--- src/rtl/register_dump.sv ---
`default_nettype none
// ============================================================================
// Module  : register_dump
// Brief   : Walks every word of a register file in ascending address order
//           and streams each word out least-significant byte first over a
//           valid/ready byte channel. Pulses o_done when the last byte of the
//           last word has been accepted.
// Revision: 1.0 - initial release
// ============================================================================
module register_dump #(
  parameter int NB_REGISTER = 32,
  parameter int NB_ADDR     = 5,
  parameter int NB_BYTE     = 8
) (
  input  logic                   i_clk,
  input  logic                   i_reset,
  input  logic                   i_start,
  output logic [NB_ADDR-1:0]     o_r_addr,
  input  logic [NB_REGISTER-1:0] i_r_data,
  output logic [NB_BYTE-1:0]     o_tx_data,
  output logic                   o_tx_valid,
  input  logic                   i_tx_ready,
  output logic                   o_busy,
  output logic                   o_done
);

  localparam int BYTES_PER_WORD = NB_REGISTER / NB_BYTE;
  localparam int NB_BCNT        = (BYTES_PER_WORD > 1) ? $clog2(BYTES_PER_WORD) : 1;
  localparam logic [NB_BCNT-1:0] LAST_BYTE = NB_BCNT'(BYTES_PER_WORD - 1);
  localparam logic [NB_ADDR-1:0] LAST_ADDR = {NB_ADDR{1'b1}};

  typedef enum logic [1:0] {
    IDLE = 2'd0,
    LOAD = 2'd1,
    SEND = 2'd2,
    DONE = 2'd3
  } state_t;

  state_t                 state;
  state_t                 state_next;
  logic [NB_ADDR-1:0]     addr_cnt;
  logic [NB_ADDR-1:0]     addr_next;
  logic [NB_REGISTER-1:0] shift_reg;
  logic [NB_REGISTER-1:0] shift_next;
  logic [NB_BCNT-1:0]     byte_cnt;
  logic [NB_BCNT-1:0]     byte_next;
  logic                   transfer;

  // A byte moves only while SEND is offering it and the transmitter accepts.
  assign transfer = (state == SEND) && i_tx_ready;

  // Outputs are pure decodes of the registered state, so they never glitch
  // with i_tx_ready and naturally hold steady across stalled cycles.
  assign o_r_addr   = addr_cnt;
  assign o_tx_data  = shift_reg[NB_BYTE-1:0];
  assign o_tx_valid = (state == SEND);
  assign o_busy     = (state != IDLE);
  assign o_done     = (state == DONE);

  // Next-state and datapath update; everything holds unless a rule moves it.
  always_comb begin
    state_next = state;
    addr_next  = addr_cnt;
    shift_next = shift_reg;
    byte_next  = byte_cnt;
    case (state)
      IDLE: begin
        if (i_start) begin
          addr_next  = '0;
          state_next = LOAD;
        end
      end
      LOAD: begin
        // Snapshot the word so later register-file writes cannot touch
        // bytes still waiting to go out.
        shift_next = i_r_data;
        byte_next  = '0;
        state_next = SEND;
      end
      SEND: begin
        if (transfer) begin
          if (byte_cnt != LAST_BYTE) begin
            shift_next = shift_reg >> NB_BYTE;
            byte_next  = byte_cnt + 1'b1;
          end else if (addr_cnt == LAST_ADDR) begin
            state_next = DONE;
          end else begin
            addr_next  = addr_cnt + 1'b1;
            state_next = LOAD;
          end
        end
      end
      DONE: begin
        addr_next  = '0;
        state_next = IDLE;
      end
      default: begin
        state_next = IDLE;
      end
    endcase
  end

  // State and datapath registers with synchronous active-low reset.
  always_ff @(posedge i_clk) begin
    if (!i_reset) begin
      state     <= IDLE;
      addr_cnt  <= '0;
      shift_reg <= '0;
      byte_cnt  <= '0;
    end else begin
      state     <= state_next;
      addr_cnt  <= addr_next;
      shift_reg <= shift_next;
      byte_cnt  <= byte_next;
    end
  end

endmodule
`default_nettype wire

--- config.mk ---
export PLATFORM = asap7
export DESIGN_NAME = register_dump
export DESIGN_NICKNAME = d
export VERILOG_FILES = /design/src/rtl/register_dump.sv
export SDC_FILE = /design/constraint.sdc
export NUM_CORES = 1
export LEC_CHECK = 0
export BUFFER_PORTS_ARGS = -buffer_cell BUFx2_ASAP7_75t_R
export CORE_AREA = 1.5 1.5 10.8 11
export CORNER = BC
export DETAILED_ROUTE_END_ITERATION = 10
export DIE_AREA = 0 0 12.3 12.5
export MAX_ROUTING_LAYER = M5
export PLACE_DENSITY_LB_ADDON = 0.15
export SLEW_MARGIN = 20
export SYNTH_ARGS = -nofsm -noshare
export SYNTH_HDL_FRONTEND = slang
export SYNTH_SLANG_ARGS = --single-unit
export TNS_END_PERCENT = 20
--- constraint.sdc ---
# times in ps, capacitances in fF
create_clock -name i_clk -period 160 [get_ports i_clk]
set_input_delay 8 -clock i_clk [delete_from_list [all_inputs] [get_ports i_clk]]
set_output_delay 8 -clock i_clk [all_outputs]
set_load 0.5 [all_outputs]
==> results.toml, run 1 <==
[run_status]
status = "finished, final reports clean"

[placement]
dp.final_hpwl_um = 518.8
portBuffers = 51
finalWeightedCongestion = 0.5691
dpl_worst_slack_ps = -3.842

[clocking]
cts_tree = "built"
clkTransAtPathRegs_ps = 29
cts.sinks = 41
htreeDepth = 2
clock_path_buffers = 2
clkLatencyLatePin_ps = 41
root_buffer = "BUFx2"
numCtsBuffers = 5

[grt]
grt_pass1_wl_um = 1219
grt_max_degree = 26
grt_overflow = 0
track_usage_pct = 7.953
first_global_vias = 2639

[synthesis]
synth.distinct_cells = 33
yosysTopAreaCell = "DFFHQNx1"
syn_avg_cell_area_um2 = 0.1177
synthesis.instances = 287
yosysWarnings = 1
yosysSeqAreaShare_pct = 35.39
synth_fp_nets = 323
synth_top_flop_cell = "DFFHQNx1"
syn_area_um2 = 33.78
ys_ff_latch = 41
synth_area_leaders = "DFFHQNx1 35%, AND3x1 11%, OA211x2 8.6%, AO21x1 7.5%, OR3x1 7.0%"
synth_top_area_share_pct = 35.39
synthArstFlopShare_pct = 0

[critical_path]
path_max_fanout = 25
ff2ff_path_depth = 6
timing.critical_path.from_type = "flip-flop"
max_stage_delay_ps = 49
critical_path_class = "reg2reg"
required_ps = 192
path_cells = "INVx2 -> BUFx6f -> NAND2x2 -> BUFx6f -> AO21x1 -> OA211x2"
arrival_ps = 191
path_common_cell = "BUFx6f"
crit_slowest_cell = "DFFHQNx1"
cp-end-kind = "flip-flop"

[floorplan]
die_h_um = 12.50
row_count = 34
ios = 52
die-area_um2 = 153.8
fp.dieW_um = 12.30
start_util_pct = 39.62
coreArea_um2 = 85.26

[finish]
nNetsFinal = 419
multi_input_area_um2 = 17.29
layout-drive-gt1-share_pct = 47.40
fin_util_pct = 51.73
final_common_cell = "BUFx2"
diodes = 0
syn2layout_area_growth_pct = 30.56
regArea_um2 = 11.97
layout_common_cells = "93 x BUFx2, 42 x AND3x1, 40 x INVx1, 40 x DFFHQNx1, 29 x AO21x1"
fillers = 468
largest_reg_flops = 32

[detailed_routing]
viasPerCell = 6.217
dr.pass1.iters = 4
drt_iter0_markers = 58
routedWlPerCell_um = 1.666
vias = 2810
ant_nets = 0
drc_errors = 0
wl_um = 753

[sta]
worstMarginPinSlew_ps = 40.47
setup_slack_ps = 0.8639
finalClockSkew_ps = 3.509
setup_violations = 0
rsz0062_at_grt = "true"
fin_tns_setup_ps = 0
drv_slew = 0
hold_ws_ps = 1.472
min_period_over_period_pct = 99.46
fmax_ghz = 6.284
hold_viol = 0
finalCriticalPeriod_ps = 159.1
slew_headroom_pct = 87.35

[worst_hold_path]
worstHoldPathType = "in2reg"
hold_depth = 4

[pwr]
leakagePower_nw = 30.16
powerDensity_nw_per_um2 = 22110
ir_drop_mv = 5.636
power.total_mw = 0.9750

[job]
cap_violations = 0
-- per-stage QoR --
step           instances  instance area, um2
2_1_floorplan        287               33.80
3_3_place_gp         399               39.41
4_1_cts              447               43.46
6_report             452               44.10
5_1_grt              452               44.10
3_5_place_dp         399               39.41
-- routing by layer --
metal  up-vias  track usage, %  routed length (um)
M1        1183               -                   -
M2        1456           13.46                 310
M3         136           12.18                 361
M4          35           2.110                  56
M5           0           1.907                  25
M6           0               -                   0
M7           -               -                   0
-- final cells by class --
type | instances | share of cell area (%)
multi-input cells | 169 | 39.21
clock buffers | 6 | 1.355
repair buffers | 122 | 22.88
well taps | 68 | 4.496
clock inverters | 2 | 0.3306
inverters | 44 | 4.595
flip-flops and latches | 41 | 27.14
-- final timing paths --
| check | from | endpoint | slack (ps) |
|---|---|---|---|
| worst max-delay path | state[1]$_SDFFE_PN0P_ | shift_reg[23]$_SDFFE_PN0P_ | 0.9 |
| worst min-delay path | i_r_data[28] | shift_reg[28]$_SDFFE_PN0P_ | 1 |
| worst max register to register | state[1]$_SDFFE_PN0P_ | shift_reg[23]$_SDFFE_PN0P_ | 0.9 |
| worst min register to register | o_r_addr[4]$_SDFFE_PN0P_ | o_r_addr[4]$_SDFFE_PN0P_ | 40 |
-- critical path, delay by kind of cell, from the launching register on --
family	cells	cell delay (ps)
simple gates	1	9
compound gates	2	36
flops	1	49
buf+inv	3	50
-- cells by family (layout without fill, tap and decap cells) --
logic type	Yosys count	after routing	synth area share (%)
AO/OA/AOI/OAI	75	75	24.30
buffers and inverters	77	174	14.11
flip-flops	41	41	35.39
AND/OR/NAND/NOR	94	94	26.20
-- what timing repair did --
item | CTS | global route
setup buffers | 4 | 2
resized for setup | 8 | 8
endpoints found under the hold margin | 40 | 3
pin swaps | 0 | 20
setup endpoints to repair | 5 | 39
hold buffers | 36 | 3
cloned | 0 | 0
-- report_power, final --
part	switching, mW	internal [mW]
logic	0.131	0.169
registers	0.0103	0.432
clock network	0.140	0.0921
total	0.282	0.693
-- cell usage after synthesis, types with 2 or more instances --
cell and n:
OR4x1 2, AND2x2 2, AND4x1 5, OA21x2 8, OA211x2 25, OAI21x1 2
BUFx6f 4, AND3x1 42, OR3x1 27, AOI21x1 2, OR2x2 4, AO32x1 3
INVx1 42, BUFx3 5, BUFx2 24, AO221x1 2, DFFHQNx1 41, AO21x1 29
NAND2x1 4
(Power assumes the default switching activity.)
==> run 2: changes to the inputs <==
--- a/config.mk
+++ b/config.mk
@@ -5,11 +5,11 @@
 export SDC_FILE = /design/constraint.sdc
 export NUM_CORES = 1
 export LEC_CHECK = 0
-export BUFFER_PORTS_ARGS = -buffer_cell BUFx2_ASAP7_75t_R
 export CORE_AREA = 1.5 1.5 10.8 11
 export CORNER = BC
 export DETAILED_ROUTE_END_ITERATION = 10
 export DIE_AREA = 0 0 12.3 12.5
+export DONT_BUFFER_PORTS = 1
 export MAX_ROUTING_LAYER = M5
 export PLACE_DENSITY_LB_ADDON = 0.15
 export SLEW_MARGIN = 20
==> results.toml, run 2 (synthesis results as in run 1) <==
[job]
cap_violations = 0

[pwr]
power.total_mw = 1.087
leakagePower_nw = 30.58
powerDensity_nw_per_um2 = 24680
ir_drop_mv = 6.564

[critical_path]
max_stage_delay_ps = 47
required_ps = 193
timing.critical_path.from_type = "flip-flop"
arrival_ps = 193
crit_family = "compound AO/OA/AOI/OAI gates"
crit_slowest_cell = "DFFHQNx1"
critPathBufInv = 1
path_max_fanout = 8
path_cells = "BUFx6f -> NAND3x1 -> OA31x2 -> AND4x1 -> AO211x2"
cp_num_cells = 5
ff2ff_path_depth = 5
cp-end-kind = "flip-flop"
critical_path_class = "reg2reg"

[detailed_routing]
drt_iter0_markers = 60
ant_nets = 0
dr.pass1.iters = 3
wl_um = 768
drc_errors = 0
viasPerCell = 6.289
routedWlPerCell_um = 1.734
vias = 2786

[floorplan]
ios = 52
fp.dieW_um = 12.30
start_util_pct = 39.62
coreArea_um2 = 85.26
row_count = 34
die_h_um = 12.50
die-area_um2 = 153.8

[placement]
dp.final_hpwl_um = 512.5
dpl.cell_count = 353
portBuffers = 0
dpl_cell_area_um2 = 36.01
finalWeightedCongestion = 0.5657

[finish]
fillers = 445
syn2layout_area_growth_pct = 30.34
final_common_cell = "BUFx2"
diodes = 0
final_cells = 443
fin_area_um2 = 44.03
multi_input_area_um2 = 17.42
layout-drive-gt1-share_pct = 46.13
fin_util_pct = 51.64
largest_reg_flops = 32
nNetsFinal = 410
regArea_um2 = 11.98
layout_common_cells = "82 x BUFx2, 42 x AND3x1, 41 x INVx1"

[clocking]
htreeDepth = 2
cts_tree = "built"
cts.sinks = 41
root_buffer = "BUFx2"
clkTransAtPathRegs_ps = 30
clkLatencyLatePin_ps = 41
clock_path_buffers = 2
numCtsBuffers = 5

[grt]
grt_overflow = 0
grt_pass1_wl_um = 1231
grt_max_degree = 46
track_usage_pct = 7.923
first_global_vias = 2634

[sta]
setup_violations = 1
drv_slew = 0
hold_viol = 0
setup_slack_ps = -0.2541
finalCriticalPeriod_ps = 160.3
hold_ws_ps = 2.269
slew_headroom_pct = 67.12
rsz0062_at_grt = "true"
min_period_over_period_pct = 100.2
fmax_ghz = 6.240
worstMarginPinSlew_ps = 105.2
finalClockSkew_ps = 3.371

[run_status]
violations = "setup timing"
status = "finished with violations"

[worst_hold_path]
worstHoldPathType = "in2reg"
hold_depth = 4
-- run 2: cell count changes in the layout (fill, tap and decap cells not counted), sizes merged --
| cell | change |
|---|---|
| BUF | -7 |
| INV | -2 |
-- run 2: worst reg2reg max path, stage delays in order, from the launching register on --
cell and delay (ps):
DFFHQNx1 47, BUFx6f 20, NAND3x1 12, OA31x2 30, AND4x1 25, AO211x2 19
-- run 2: stage by stage --
step / setup TNS (ps) / worst slack, ps
2_1_floorplan: -112.2 / -5.420
3_3_place_gp: -2.928 / -1.380
3_5_place_dp: -31.35 / -2.365
4_1_cts: -0.4491 / -0.2455
5_1_grt: -61.89 / -4.842
6_report: -0.2541 / -0.2541
-- run 2: final cells by class --
cell class                      instances  area share (%)
Multi-Input combinational cell        169           39.57
Sequential cell                        41           27.22
Clock buffer                            8           2.980
Inverter                               44           4.603
Tap cell                               68           4.503
Timing Repair Buffer                  113           21.13
-- run 2: per-layer routing --
metal | track usage, % | vias up | routed length [um]
M4 | 1.980 | 27 | 60
M6 | - | 0 | 0
M7 | - | - | 0
M1 | - | 1164 | -
M2 | 13.45 | 1470 | 316
M5 | 1.717 | 0 | 28
M3 | 12.32 | 125 | 362
-- run 2: power by group --
part | internal [mW] | switching (mW)
clock network | 0.217 | 0.139
registers | 0.432 | 0.0106
logic | 0.160 | 0.129
-- run 2: timing repair --
action / 4_1_cts / 5_1_grt
endpoints found under the setup margin: 26 / 33
hold endpoints to repair: 41 / 5
setup buffers: 2 / 4
pin swaps: 2 / 14
hold buffers: 71 / 5
resized for setup: 5 / 8
-- run 2: worst paths after layout --
path                                          startpoint                    endpoint  slack (ps)
worst max-delay path               state[1]$_SDFFE_PN0P_    o_r_addr[2]$_SDFFE_PN0P_        -0.3
worst min register to register  o_r_addr[4]$_SDFFE_PN0P_    o_r_addr[4]$_SDFFE_PN0P_          41
worst max register to register     state[1]$_SDFFE_PN0P_    o_r_addr[2]$_SDFFE_PN0P_        -0.3
worst min-delay path                        i_r_data[27]  shift_reg[27]$_SDFFE_PN0P_           2
==> run 3: changes to the inputs <==
--- a/config.mk
+++ b/config.mk
@@ -7,6 +7,7 @@
 export LEC_CHECK = 0
 export CORE_AREA = 1.5 1.5 10.8 11
 export CORNER = BC
+export CTS_BUF_LIST = BUFx8_ASAP7_75t_R
 export DETAILED_ROUTE_END_ITERATION = 10
 export DIE_AREA = 0 0 12.3 12.5
 export DONT_BUFFER_PORTS = 1
==> results.toml, run 3 (synthesis results as in run 1) <==
[critical_path]
required_ps = 185
cp-end-kind = "flip-flop"
path_cells = "OR2x2 -> BUFx3 -> OA31x2 -> BUFx3 -> AO21x1 -> AOI221x1"
crit_slowest_cell = "DFFHQNx2"
max_stage_delay_ps = 46
timing.rr.start = "byte_cnt[0]$_SDFFE_PN0P_"
path_max_fanout = 7
arrival_ps = 183
path_common_cell = "BUFx3"
timing.critical_path.from_type = "flip-flop"
startpoint = "byte_cnt[0]$_SDFFE_PN0P_"
critical_path_class = "reg2reg"

[floorplan]
row_count = 34
die_h_um = 12.50
ios = 52
die-area_um2 = 153.8
fp.dieW_um = 12.30
start_util_pct = 39.62
coreArea_um2 = 85.26

[sta]
finalClockSkew_ps = 2.082
worstMarginPinSlew_ps = 100.5
rsz0062_at_grt = "true"
setup_slack_ps = 2.236
slew_headroom_pct = 68.60
setup_violations = 0
finalCriticalPeriod_ps = 157.8
hold_viol = 0
fin_tns_setup_ps = 0
fmax_ghz = 6.339
drv_slew = 0
min_period_over_period_pct = 98.60

[clocking]
clkLatencyLatePin_ps = 37
cts.sinks = 41
clock_path_buffers = 2
clkTransAtPathRegs_ps = 14
htreeDepth = 2
root_buffer = "BUFx8"
numCtsBuffers = 5
cts_tree = "built"

[detailed_routing]
viasPerCell = 6.495
drt_iter0_markers = 59
wl_m3_um = 341
wl_um = 752
highest_layer = "M5"
dr_wl_m4_um = 51
dr.pass1.iters = 3
routedWlPerCell_um = 1.843
ant_nets = 0
drc_errors = 0
vias = 2650
drt-m2-wl_um = 328

[worst_hold_path]
worstHoldPathType = "in2reg"
hp-start = "i_r_data[14]"

[pwr]
ir_drop_mv = 8.263
powerDensity_nw_per_um2 = 24660
leakagePower_nw = 28.17

[grt]
grt_overflow = 0
track_usage_pct = 7.793
first_global_vias = 2529
grt_pass1_wl_um = 1199
grt_max_degree = 45

[finish]
fin_area_um2 = 40.88
syn2layout_area_growth_pct = 21.02
fin_util_pct = 47.95
nNetsFinal = 375
diodes = 0
largest_reg_flops = 32
final_common_cell = "BUFx2"
layout_common_cells = "45 x BUFx2, 42 x INVx1, 42 x AND3x1"
layout-drive-gt1-share_pct = 39.71

[job]
cap_violations = 0

[run_status]
status = "finished, final reports clean"

[placement]
finalWeightedCongestion = 0.5657
dpl_worst_slack_ps = -2.365
dpl_cell_area_um2 = 36.01
dp.final_hpwl_um = 512.5
portBuffers = 0
[run 3: through the flow]
step	std cells	total power, mW	hold WS (ps)
floorplan	287	0.6724	19.08
global placement	353	0.6867	14.54
detailed placement	353	0.6874	14.63
CTS	406	1.006	3.647
global route	408	1.037	2.375
finish	408	1.008	3.621
[run 3: final cells by class]
class / count / area, um2
clock inverter: 3 / 0.2187
inverter: 44 / 2.012
fill: 455 / 44.38
multi-input combinational: 169 / 17.23
tap: 68 / 1.983
timing repair buffer: 78 / 6.576
clock buffer: 5 / 0.8748
sequential: 41 / 11.98
[run 3: where the power goes]
| group | leakage, nW | internal [mW] | switching (mW) |
|---|---|---|---|
| Sequential | 6.77 | 0.435 | 0.0104 |
| Combinational | 20.5 | 0.143 | 0.123 |
| Clock | 0.908 | 0.151 | 0.146 |
| Total | 28.2 | 0.729 | 0.279 |
[run 3: timing repair]
action                                 4_1_cts  5_1_grt
gates cloned                                 0        0
gates resized for setup                      1        8
setup endpoints to repair                    1       31
pin swaps                                    0        1
endpoints found under the hold margin       41        0
hold buffers                                45        0
setup buffers                                0        2
[run 3: path summary, 6_finish.rpt]
kind	slack [ps]	end	depth (start not counted)
max	2	o_r_addr[4]$_SDFFE_PN0P_	6
min	4	shift_reg[14]$_SDFFE_PN0P_	3
max reg2reg	2	o_r_addr[4]$_SDFFE_PN0P_	6
min reg2reg	39	o_r_addr[4]$_SDFFE_PN0P_	1
[run 3: layer usage]
layer	vias to the layer above	track usage [%]
M7	-	-
M6	0	-
M5	0	1.826
M4	31	1.772
M3	113	11.76
M2	1411	13.69
M1	1095	-
[run 3: worst max-delay path: cells and delay by family (launching register included)]
family | cells | cell delay, ps
buffers and inverters | 2 | 31
flip-flops | 1 | 46
AND/OR/NAND/NOR | 1 | 20
AO/OA/AOI/OAI | 3 | 49
